==> src/rtl/instr_fetch_queue.sv <==
// Instruction fetch queue: issues sequential fetches, buffers returned words, and flushes on redirect.
// Optional feature macro: FETCH_MISALIGN_TRAP_EN (fault on misaligned redirect and stall fetch).
module instr_fetch_queue #(
    parameter int unsigned DEPTH    = 4,
    parameter logic [31:0] RESET_PC = 32'h0
) (
    input  logic        clk,
    input  logic        reset,
    output logic        imem_req,
    output logic [31:0] imem_addr,
    input  logic [31:0] imem_rdata,
    input  logic        redirect,
    input  logic [31:0] redirect_pc,
    output logic        out_valid,
    output logic [31:0] out_instr,
    output logic [31:0] out_pc,
    input  logic        out_ready,
    output logic        fetch_fault
);

    localparam int unsigned XLEN  = 32;
    localparam int unsigned PTR_W = (DEPTH > 1) ? $clog2(DEPTH) : 1;
    localparam int unsigned CNT_W = $clog2(DEPTH + 1);
    localparam int unsigned SUM_W = CNT_W + 1;
    localparam logic [XLEN-1:0] ALIGN_MASK = 32'hFFFF_FFFC;

    logic [XLEN-1:0]  mem_instr [DEPTH];
    logic [XLEN-1:0]  mem_pc    [DEPTH];

    logic [PTR_W-1:0] rd_ptr, rd_ptr_n;
    logic [PTR_W-1:0] wr_ptr, wr_ptr_n;
    logic [CNT_W-1:0] count, count_n;
    logic [CNT_W-1:0] occ_after_pop;
    logic             inflight, inflight_n;
    logic [XLEN-1:0]  inflight_pc, inflight_pc_n;
    logic [XLEN-1:0]  fetch_pc, fetch_pc_n;
    logic             fault_n;
    logic             out_valid_n;
    logic [XLEN-1:0]  out_instr_n, out_pc_n;
    logic             pop;
    logic             wr_en;

    assign imem_addr = fetch_pc;
    assign pop       = out_valid & out_ready;
    assign wr_en     = inflight & ~redirect;

    // Request whenever the response is guaranteed a free slot; redirect cycles never fetch.
    assign imem_req  = reset & ~fetch_fault & ~redirect &
                       ((SUM_W'(count) + SUM_W'(inflight)) < SUM_W'(DEPTH));

    always_comb begin
        rd_ptr_n      = rd_ptr;
        wr_ptr_n      = wr_ptr;
        count_n       = count;
        inflight_n    = inflight;
        inflight_pc_n = inflight_pc;
        fetch_pc_n    = fetch_pc;
        fault_n       = fetch_fault;
        out_valid_n   = out_valid;
        out_instr_n   = out_instr;
        out_pc_n      = out_pc;
        occ_after_pop = count - CNT_W'(pop);

        if (redirect) begin
            rd_ptr_n    = '0;
            wr_ptr_n    = '0;
            count_n     = '0;
            inflight_n  = 1'b0;
            out_valid_n = 1'b0;
            fetch_pc_n  = redirect_pc & ALIGN_MASK;
`ifdef FETCH_MISALIGN_TRAP_EN
            fault_n     = (redirect_pc[1:0] != 2'b00);
`else
            fault_n     = 1'b0;
`endif
        end else begin
            if (pop) begin
                rd_ptr_n = rd_ptr + PTR_W'(1);
            end
            if (wr_en) begin
                wr_ptr_n = wr_ptr + PTR_W'(1);
            end
            count_n       = occ_after_pop + CNT_W'(wr_en);
            inflight_n    = imem_req;
            inflight_pc_n = fetch_pc;
            if (imem_req) begin
                fetch_pc_n = fetch_pc + XLEN'(4);
            end
            // Next head comes from storage, or straight from the write when the queue drains.
            if (occ_after_pop != '0) begin
                out_valid_n = 1'b1;
                out_instr_n = mem_instr[rd_ptr_n];
                out_pc_n    = mem_pc[rd_ptr_n];
            end else if (wr_en) begin
                out_valid_n = 1'b1;
                out_instr_n = imem_rdata;
                out_pc_n    = inflight_pc;
            end else begin
                out_valid_n = 1'b0;
            end
        end
    end

    always_ff @(posedge clk or negedge reset) begin
        if (!reset) begin
            rd_ptr      <= '0;
            wr_ptr      <= '0;
            count       <= '0;
            inflight    <= 1'b0;
            inflight_pc <= '0;
            fetch_pc    <= RESET_PC;
            fetch_fault <= 1'b0;
            out_valid   <= 1'b0;
            out_instr   <= '0;
            out_pc      <= '0;
        end else begin
            rd_ptr      <= rd_ptr_n;
            wr_ptr      <= wr_ptr_n;
            count       <= count_n;
            inflight    <= inflight_n;
            inflight_pc <= inflight_pc_n;
            fetch_pc    <= fetch_pc_n;
            fetch_fault <= fault_n;
            out_valid   <= out_valid_n;
            out_instr   <= out_instr_n;
            out_pc      <= out_pc_n;
        end
    end

    // Queue storage needs no reset: occupancy gates every read.
    always_ff @(posedge clk) begin
        if (wr_en) begin
            mem_instr[wr_ptr] <= imem_rdata;
            mem_pc[wr_ptr]    <= inflight_pc;
        end
    end

endmodule
==> config.mk <==
export PLATFORM = asap7
export DESIGN_NAME = instr_fetch_queue
export DESIGN_NICKNAME = d
export VERILOG_FILES = /design/src/rtl/instr_fetch_queue.sv
export SDC_FILE = /design/constraint.sdc
export NUM_CORES = 1
export LEC_CHECK = 0
export BUFFER_PORTS_ARGS = -buffer_cell BUFx2_ASAP7_75t_R
export CAP_MARGIN = 15
export CORE_AREA = 2 2 42.1 22.3
export CORNER = WC
export CTS_CLUSTER_SIZE = 16
export DETAILED_ROUTE_END_ITERATION = 8
export DIE_AREA = 0 0 44.1 24.3
export GPL_TIMING_DRIVEN = 0
export PLACE_DENSITY = 0.51
export SKIP_CTS_REPAIR_TIMING = 1
export SLEW_MARGIN = 40
export SYNTH_ARGS = -nofsm -noshare
export SYNTH_HDL_FRONTEND = slang
export SYNTH_SLANG_ARGS = --single-unit
==> constraint.sdc <==
# times in ps, capacitances in fF
create_clock -name clk -period 1090 [get_ports clk]
set_input_delay 163.5 -clock clk [delete_from_list [all_inputs] [get_ports clk]]
set_output_delay 163.5 -clock clk [all_outputs]
set_load 5 [all_outputs]
==> key figures, run 1 <==
Status
  • Status: completed

Synth
  • Main flop type after synthesis: DFFHQNx1
  • Synth Warn #: 1
  • Syn Std Cell Area: 288 um^2
  • Async set-reset flop share out of synthesis: 0.346
  • Seq/Total Area, Yosys: 0.424
  • Post-Synthesis Mean Instance Area: 0.129 um^2
  • Post-synthesis register bit count: between 300 and 400
  • Unique masters post-synth: 35
  • Synth Instances: between 2,000 and 2,500

STA
  • Final setup margin: between 300 and 400 ps
  • Hold Violations, Final: 0
  • Hold slack: 16.8 ps
  • TNS Setup: 0 ps
  • Final max-slew violation count: 0
  • Slew HR: 0.537
  • Worst Clk Skew: about 15 ps
  • FMAX: around 1.4 GHz
  • Worst-margin pin slew: approximately 150 ps
  • Endpoints failing setup: 0
  • RSZ-0062 raised after global routing: no
  • Crit path time final: approximately 720 ps
  • Final period utilization: 0.657

Floorplanning
  • Full die area: 1070 um^2
  • Initial Util: 0.360
  • Core region area: 799 um^2
  • Chip Height: around 24 um
  • Number of I/O pins: 167
  • Site row count: 74
  • Die Wd: about 44 um

Critical path
  • CP Capture Type: output pin
  • Data arrival time of the critical path: 552 ps
  • CP top delay family: buffers and inverters
  • R2r startpoint: count[0]$_DFF_PN0_
  • CP Max Fanout: 37
  • Worst reg2reg path depth: 9
  • WP buf/inv: 5
  • WS Path Type: in -> out
  • Reg2reg setup slack: 517 ps
  • R2R Path End: out_instr[27]$_DFFE_PN0P_
  • Most used cell, CP: BUFx16f
  • Crit path from: reset
  • Crit path launch type: input pin
  • Sequence of cells on the critical path: BUFx8, BUFx16f, BUFx16f, NAND2x1, OR3x1, INVx1, BUFx2
  • Critical Path Max Stage Delay: 74 ps
  • Critical Path RT: approximately 930 ps
  • Critical Path Slowest Stage Cell: NAND2x1

Route
  • Post-DRT Antenna Nets: 0
  • Vias: ~22,000
  • # DRC: 0
  • Final WL: approximately 8.4 mm
  • Vias/cell: approximately 8
  • Router iterations before antenna repair: 4
  • Routed WL per cell: 3.03 um
  • Initial DRC count: 490

Power and ir drop
  • Sw power: ~370 uW
  • Sw frac: 0.321
  • Peak supply drop: about 0.0011 V
  • Pint: slightly below 800 uW
  • Total power: 1.14 mW
  • Seq pwr share: 0.432
  • PwrDens: between 3000 and 4000 nW/um^2
  • Combinational power share: 0.335
  • Clk pwr share: 0.233
  • Lkg Pwr: around 3800 nW

Final layout
  • Reg area: between 100 and 150 um^2
  • # diodes: 0
  • Layout cell share with drive strength beyond 1: 0.336
  • Most common cell after layout, fill and taps aside: BUFx2
  • Filler instances: about 4,200
  • Most frequent cells in the layout: BUFx2 (448), DFFHQNx1 (248), INVx1 (197)
  • Final instance area: 322 um^2
  • Area of the multi-input gates: about 140 um^2
  • Layout Area Growth over Synthesis: 11.9%
  • Final net count: 2,625

Placement
  • I/O Buffers: 158
  • Pre-CTS WS: just over 400 ps
  • Routability cong.: between 0.5 and 0.6
  • Detailed placement HPWL: a little under 6 mm
  • Cell area after placement: between 300 and 400 um^2

GRT
  • Total grt overflow: 0
  • Vias in the first global route: between 15,000 and 20,000
  • Largest net degree at the start of global routing: 38
  • Global-route wire length before repair: between 10 and 15 mm
  • Total track usage: 0.0900

Min path
  • Hold Crit Class: in -> async

CTS
  • H-tree depth: 1
  • CTS root buf: BUFx8
  • Clk sinks: 379
  • Clock Latency Late Sink: between 100 and 150 ps
  • Clk buf depth: 3
  • CTS Buf Count: 27
  • CTS clk-pin slew, worst paths: 21 ps
  • CTS tree: built

Job
  • Max-cap viol count: 0
[power by group through the flow]
stage / sequential, mW / clock [mW] / combinational [mW]
detailed placement: 0.502 / 0 / 0.384
global placement: 0.502 / 0 / 0.381
CTS: 0.493 / 0.270 / 0.385
floorplan: 0.497 / 0 / 0.301
finish: 0.493 / 0.266 / 0.382
global route: 0.497 / 0.280 / 0.401
[registers in the layout, summed over array words and instances, names as in the netlist]
signal,flops
mem_instr,128
wr_ptr,2
out_instr,32
out_valid,1
mem_pc,120
inflight,1
out_pc,30
inflight_pc,30
rd_ptr,2
count,3
imem_addr,30
[final cells by class]
cell class              instances  area share
multi-input cells            1367       0.422
flip-flops and latches        379       0.379
plain buffers                 286      0.0657
repair buffers                162      0.0400
clock buffers                  47      0.0312
inverters                     198      0.0269
tie cells                     136      0.0185
well taps                     186      0.0168
[through the flow]
step,std cells,util
CTS,2761,0.403
global route,2761,0.403
finish,2761,0.403
detailed placement,2714,0.390
global placement,2710,0.389
floorplan,2366,-
[Yosys cell counts, types with 2 or more instances]
library cell | instances | area (um^2)
OR2x2 | 43 | 3.76
DFFHQNx1 | 248 | 72.3
OAI21x1 | 75 | 8.75
AND4x1 | 31 | 3.16
AO32x1 | 67 | 7.81
XNOR2x2 | 9 | 1.44
AOI21x1 | 91 | 10.6
BUFx6f | 2 | 0.292
AO21x1 | 177 | 15.5
AND2x2 | 163 | 14.3
OR5x1 | 133 | 15.5
OR3x1 | 17 | 1.49
OR4x1 | 20 | 2.04
DFFASRHQNx1 | 131 | 49.7
INVx1 | 197 | 8.62
NAND2x1 | 158 | 13.8
OA211x2 | 74 | 8.63
AO22x1 | 9 | 1.18
OA21x2 | 75 | 7.65
BUFx2 | 272 | 19.8
NOR2x1 | 174 | 15.2
BUFx3 | 12 | 1.05
OA22x2 | 2 | 0.292
AND3x1 | 41 | 3.59
[per-layer routing]
metal | track usage | routed length [um] | up-vias
M1 | - | - | 8101
M2 | 0.217 | 3570 | 12600
M3 | 0.181 | 3890 | 1143
M4 | 0.0237 | 630 | 203
M5 | 0.0165 | 268 | 0
M6 | 0 | 0 | 0
M7 | 0 | 0 | -
[how the worst max path moves through the flow]
stage,endpoint,slack (ps),depth (start not counted)
2_1_floorplan,imem_req,572,4
4_1_cts,imem_req,378,5
6_report,imem_req,374,7
5_1_grt,imem_req,356,7
3_5_place_dp,imem_req,402,7
3_3_place_gp,imem_req,-52,5
[kinds of logic (layout without fill, tap and decap cells)]
logic type / Yosys count / after routing / share of synthesized area
buf+inv: 484 / 693 / 0.104
other cells: 2 / 136 / 0.000304
xor+xnor: 11 / 11 / 0.00618
simple gates: 783 / 783 / 0.255
flops: 379 / 379 / 0.424
compound gates: 573 / 573 / 0.212
[worst register-to-register path: stages (launching register included)]
cell and delay, ps:
DFFASRHQNx1 83, BUFx2 48, INVx1 25, AND3x1 35, OA21x2 40, BUFx2 51, AOI21x1 81, BUFx2 84
OA211x2 58, BUFx2 27
(Power assumes the default switching activity.)
==> inputs of run 2 (changes only) <==
- PLACE_DENSITY: 0.51 -> 0.53
- clock period: 1090 -> 610 ps (I/O delays scaled with it)
==> key figures, run 2 (synthesis results as in run 1) <==
Status
  • Status: completed

Min path
  • Hold path cells: 3
  • Hold Crit Class: in -> reg
  • Hold path startpoint: redirect_pc[19]

Floorplanning
  • Site row count: 74 (unchanged)
  • Full die area: 1070 um^2 (unchanged)
  • Core region area: 799 um^2 (unchanged)
  • Chip Height: 24.3 um (unchanged)
  • Initial Util: 0.360 (unchanged)
  • Die Wd: 44.1 um (unchanged)
  • Number of I/O pins: 167 (unchanged)

Critical path
  • R2r startpoint: count[0]$_DFF_PN0_
  • Critical Path RT: 712 ps (-215 ps)
  • Crit path launch type: flip-flop
  • Data arrival time of the critical path: 676 ps (+124 ps)
  • WS Path Type: reg -> reg
  • CP Capture Type: flip-flop
  • Worst reg2reg path depth: 9 (unchanged)
  • Crit path from: count[0]$_DFF_PN0_
  • CP Max Fanout: 10 (-73%)

STA
  • Endpoints failing setup: 0 (unchanged)
  • Crit path time final: approximately 570 ps
  • Hold Violations, Final: 0 (unchanged)
  • Worst Clk Skew: 17.8 ps (+2.74 ps)
  • FMAX: ~1.7 GHz
  • Final max-slew violation count: 0 (unchanged)
  • Final setup margin: 35.2 ps (-339 ps)
  • Worst-margin pin slew: 171 ps (+23.1 ps)
  • Hold slack: 10.2 ps (-6.60 ps)
  • Final period utilization: 0.942
  • Slew HR: 0.464 (-0.0722)
  • RSZ-0062 raised after global routing: no

Route
  • Final WL: 8.40 mm (+0.49%)
  • Vias/cell: 7.90 (-0.81%)
  • # DRC: 0 (unchanged)
  • Post-DRT Antenna Nets: 0 (unchanged)
  • Router iterations before antenna repair: 6 (+2)
  • Vias: 22,400 (+1.7%)
  • Initial DRC count: 475 (-3.1%)
  • Routed WL per cell: 2.97 um (-2.0%)

GRT
  • Total grt overflow: 0 (unchanged)
  • Vias in the first global route: 19,300 (-0.90%)
  • Global-route wire length before repair: 12.0 mm (about the same)
  • Total track usage: 0.0898 (-0.000267)
  • Largest net degree at the start of global routing: 45 (+18%)

Final layout
  • Layout Area Growth over Synthesis: 13.7%
  • Final net count: 2,691 (+2.5%)
  • Final instance area: 327 um^2 (+1.6%)
  • Layout cell share with drive strength beyond 1: 0.354 (+0.0181)
  • Largest Register: mem_instr
  • Max reg flops: 128 (unchanged)
  • Most common cell after layout, fill and taps aside: BUFx2
  • Most frequent cells in the layout: BUFx2 (516), DFFHQNx1 (248), INVx1 (197)
  • Regs by FF count: mem_instr (128), mem_pc (120), out_instr (32)
  • # diodes: 0 (unchanged)

Placement
  • Detailed placement HPWL: 5.88 mm (-1.1%)
  • Pre-CTS WS: 11.0 ps (-391 ps)
  • Routability cong.: 0.568 (+0.96%)
  • Cell area after placement: 312 um^2 (about the same)
  • I/O Buffers: 158 (unchanged)

CTS
  • Clk sinks: 379 (unchanged)
  • CTS tree: built
  • CTS Buf Count: 27 (unchanged)
  • Clk buf depth: 3 (unchanged)
  • CTS clk-pin slew, worst paths: 23 ps (+2 ps)
  • CTS root buf: BUFx8
  • H-tree depth: 1 (unchanged)
  • Clock Latency Late Sink: 146 ps (+2 ps)

Job
  • Max-cap viol count: 0 (unchanged)

Power and ir drop
  • Peak supply drop: 0.00204 V (+91%)
  • Sw power: 662 uW (+80%)
  • Seq pwr share: 0.429 (-0.003)
  • Clk pwr share: 0.235 (+0.002)
  • Combinational power share: 0.335 (about the same)
  • Lkg Pwr: 3830 nW (+1.8%)
  • Total power: 2.05 mW (+80%)
  • PwrDens: 6260 nW/um^2 (+77%)
  • Pint: 1.39 mW (+80%)
  • Sw frac: 0.323 (+0.00126)
-- run 2: per-stage QoR --
stage | instances | TNS [ps] | util
2_1_floorplan | 2366 | 0 | -
3_3_place_gp | 2710 | -12054 | 0.389
3_5_place_dp | 2713 | 0 | 0.390
4_1_cts | 2763 | -29.5 | 0.403
5_1_grt | 2830 | 0 | 0.410
6_report | 2830 | 0 | 0.410
-- run 2: path summary, 6_finish.rpt --
| path | endpoint | slack [ps] |
|---|---|---|
| setup / recovery | out_pc[21]$_DFFE_PN0P_ | 35 |
| hold / removal | imem_addr[19]$_DFFE_PN0P_ | 10 |
| setup reg to reg | out_pc[21]$_DFFE_PN0P_ | 35 |
| hold reg to reg | mem_pc[1][7]$_DFFE_PP_ | 79 |
| max in group asynchronous | inflight_pc[6]$_DFFE_PN0N_ | 468 |
| min in group asynchronous | out_instr[8]$_DFFE_PN0P_ | 24 |
-- run 2: cell type report --
class	count	area, um^2
flip-flops and latches	379	122
well taps	186	5.42
inverters	198	8.68
clock buffers	49	10.2
fillers	4207	472
multi-input cells	1367	136
tie cells	136	5.95
plain buffers	286	21.2
clock inverters	1	0.146
repair buffers	228	17.6
-- run 2: power groups by stage --
stage                     sequential (mW)  combinational (mW)  clock [mW]
final                               0.880               0.688       0.483
after global routing                0.888               0.722       0.507
after CTS                           0.880               0.685       0.488
after detailed placement            0.896               0.683           0
after global placement              0.896               0.679           0
after floorplan                     0.888               0.536           0
-- run 2: worst max-delay path, stage by stage, from the launching register on --
cell	delay (ps)
DFFASRHQNx1	81
BUFx2	49
INVx1	25
AND3x1	33
OA21x2	39
BUFx2	53
AOI21x1	81
BUFx2	82
OA211x2	54
BUFx2	27
-- run 2: per-layer routing --
metal  up-vias  global-route usage  routed length (um)
M1        8234                   -                   -
M2       12600               0.215                3480
M3        1296               0.178                3920
M4         218              0.0252                 729
M5           2              0.0186                 267
M6           0           0.0000558                   1
M7           -            0.000105                   0
==> inputs of run 3 (changes only) <==
- PLACE_DENSITY: 0.53 -> 0.51
- clock period: 610 -> 551 ps (I/O delays scaled with it)
==> key figures, run 3 (synthesis results as in run 1) <==
Critical path
  • CP Capture Type: flip-flop
  • WP buf/inv: 4 (-1)
  • Crit path from: rd_ptr[0]$_DFF_PN0_
  • Critical Path Slowest Stage Cell: DFFASRHQNx1
  • Critical Path RT: 677 ps (-34 ps)
  • CP Max Fanout: 10 (unchanged)
  • Critical path depth: 8 (-1)
  • Critical path endpoint: out_pc[12]$_DFFE_PN0P_
  • Most used cell, CP: BUFx2
  • CP top delay family: buffers and inverters
  • Worst reg2reg path depth: 8 (-1)
  • Critical Path Max Stage Delay: 91 ps (+9 ps)
  • Data arrival time of the critical path: 668 ps (-8 ps)
  • Crit path launch type: flip-flop
  • Reg2reg setup slack: 9 ps (-26 ps)
  • R2r startpoint: rd_ptr[0]$_DFF_PN0_
  • Sequence of cells on the critical path: BUFx2, OR3x1, BUFx2, BUFx3, AND4x1, OR5x1, OA211x2, BUFx2
  • R2R Path End: out_pc[12]$_DFFE_PN0P_
  • WS Path Type: reg -> reg

Final layout
  • # diodes: 0 (unchanged)
  • Final Core Density: 0.411 (+0.00197)
  • Layout cell share with drive strength beyond 1: 0.358 (+0.00391)
  • Most common cell after layout, fill and taps aside: BUFx2
  • Max reg flops: 128 (unchanged)
  • Filler instances: 4,262 (+1.3%)
  • Final net count: 2,707 (+0.59%)
  • Most frequent cells in the layout: BUFx2 (515), DFFHQNx1 (248), INVx1 (194)
  • Regs by FF count: mem_instr (128), mem_pc (120), out_instr (32)
  • Layout Area Growth over Synthesis: 14.2%
  • Largest Register: mem_instr

Route
  • Final WL: 8.41 mm (about the same)
  • # DRC: 0 (unchanged)
  • Router iterations before antenna repair: 5 (-1)
  • Vias/cell: 7.82 (-1.1%)
  • Routed WL per cell: 2.96 um (-0.39%)
  • Vias: 22,200 (-0.64%)
  • Post-DRT Antenna Nets: 0 (unchanged)
  • Initial DRC count: 515 (+8.4%)

CTS
  • CTS clk-pin slew, worst paths: 22 ps (about the same)
  • CTS Buf Count: 27 (unchanged)
  • H-tree depth: 1 (unchanged)
  • CTS tree: built
  • Clock Latency Late Sink: 144 ps (-2 ps)
  • Clk buf depth: 3 (unchanged)
  • CTS root buf: BUFx8
  • Clk sinks: 379 (unchanged)

STA
  • RSZ-0062 raised after global routing: no
  • Worst Clk Skew: 15.7 ps (-2.11 ps)
  • Crit path time final: 542 ps (-32.8 ps)
  • Final max-slew violation count: 0 (unchanged)
  • Final period utilization: 0.984 (+0.0414)
  • Hold Violations, Final: 0 (unchanged)
  • Worst-margin pin slew: 141 ps (-30.1 ps)
  • Slew HR: 0.559 (+0.0942)
  • Endpoints failing setup: 0 (unchanged)
  • Final setup margin: 9.00 ps (-26.2 ps)
  • FMAX: 1.85 GHz (+6.1%)

Floorplanning
  • Number of I/O pins: 167 (unchanged)
  • Site row count: 74 (unchanged)
  • Full die area: 1070 um^2 (unchanged)
  • Die Wd: 44.1 um (unchanged)
  • Core region area: 799 um^2 (unchanged)
  • Initial Util: 0.360 (unchanged)
  • Chip Height: 24.3 um (unchanged)

Placement
  • Detailed placement HPWL: 5.95 mm (+1.1%)
  • I/O Buffers: 158 (unchanged)
  • Pre-CTS WS: -20.5 ps (-31.6 ps)
  • Routability cong.: 0.562 (-0.95%)

Power and ir drop
  • Sw power: 729 uW (+10%)
  • Seq pwr share: 0.430 (about the same)
  • Combinational power share: 0.337 (+0.002)
  • PwrDens: 6880 nW/um^2 (+9.9%)
  • Sw frac: 0.322 (-0.000849)
  • Peak supply drop: 0.00210 V (+2.8%)
  • Total power: 2.26 mW (+10%)
  • Lkg Pwr: 3870 nW (+1.0%)
  • Clk pwr share: 0.232 (-0.003)
  • Pint: 1.53 mW (+11%)

GRT
  • Largest net degree at the start of global routing: 38 (-16%)
  • Total track usage: 0.0900 (+0.000267)
  • Global-route wire length before repair: 12.0 mm (about the same)
  • Vias in the first global route: 19,500 (+0.91%)
  • Total grt overflow: 0 (unchanged)

Status
  • Status: completed

Job
  • Max-cap viol count: 0 (unchanged)

Min path
  • Hold Crit Class: in -> reg
[run 3: worst register-to-register path, stage delays in order, from the launching register on]
cell and delay (ps):
DFFASRHQNx1 91, BUFx2 63, OR3x1 52, BUFx2 56, BUFx3 60, AND4x1 34
OR5x1 79, OA211x2 61, BUFx2 31
[run 3: cell type report]
cell class / instances / area [um^2] / share of cell area
plain buffers: 285 / 21.5 / 0.0653
clock buffers: 47 / 10.0 / 0.0305
tie cells: 136 / 5.95 / 0.0181
flip-flops and latches: 379 / 122 / 0.371
repair buffers: 245 / 19.2 / 0.0583
inverters: 198 / 8.72 / 0.0265
multi-input cells: 1367 / 136 / 0.414
well taps: 186 / 5.42 / 0.0165
[run 3: per-stage QoR]
| step | area (um^2) | TNS [ps] | instances | hold WS (ps) |
|---|---|---|---|---|
| floorplan | 294 | 0 | 2366 | 54.4 |
| global placement | 311 | -16653 | 2710 | 78.3 |
| detailed placement | 312 | -682 | 2714 | 79.4 |
| CTS | 322 | -640 | 2761 | -70.5 |
| global route | 329 | 0 | 2843 | 0.360 |
| finish | 329 | 0 | 2843 | 8.40 |
[run 3: metal layers]
layer,GRT usage,up-vias,routed length [um]
M3,0.181,1169,3920
M1,-,8264,-
M5,0.0165,2,260
M6,0,0,1
M4,0.0237,198,634
M2,0.217,12600,3590
M7,0,-,0
[run 3: worst min path at each step]
stage                                       start  slack [ps]                   endpoint  depth (start not counted)
after global placement     mem_pc[1][8]$_DFFE_PP_          78     mem_pc[1][8]$_DFFE_PP_                          1
after detailed placement  mem_pc[1][12]$_DFFE_PP_          79    mem_pc[1][12]$_DFFE_PP_                          1
after global routing                imem_rdata[5]         0.4  mem_instr[2][5]$_DFFE_PP_                          3
final                               imem_rdata[5]           8  mem_instr[3][5]$_DFFE_PP_                          3
after CTS                                   reset         -70  out_instr[14]$_DFFE_PN0P_                          1
after floorplan                             reset          54         count[0]$_DFF_PN0_                          0
[run 3: power groups by stage]
stage / clock network (mW) / registers [mW] / logic [mW]
after global routing: 0.553 / 0.983 / 0.802
after floorplan: 0 / 0.982 / 0.593
final: 0.526 / 0.974 / 0.764
after detailed placement: 0 / 0.992 / 0.757
after CTS: 0.533 / 0.974 / 0.760
after global placement: 0 / 0.993 / 0.752
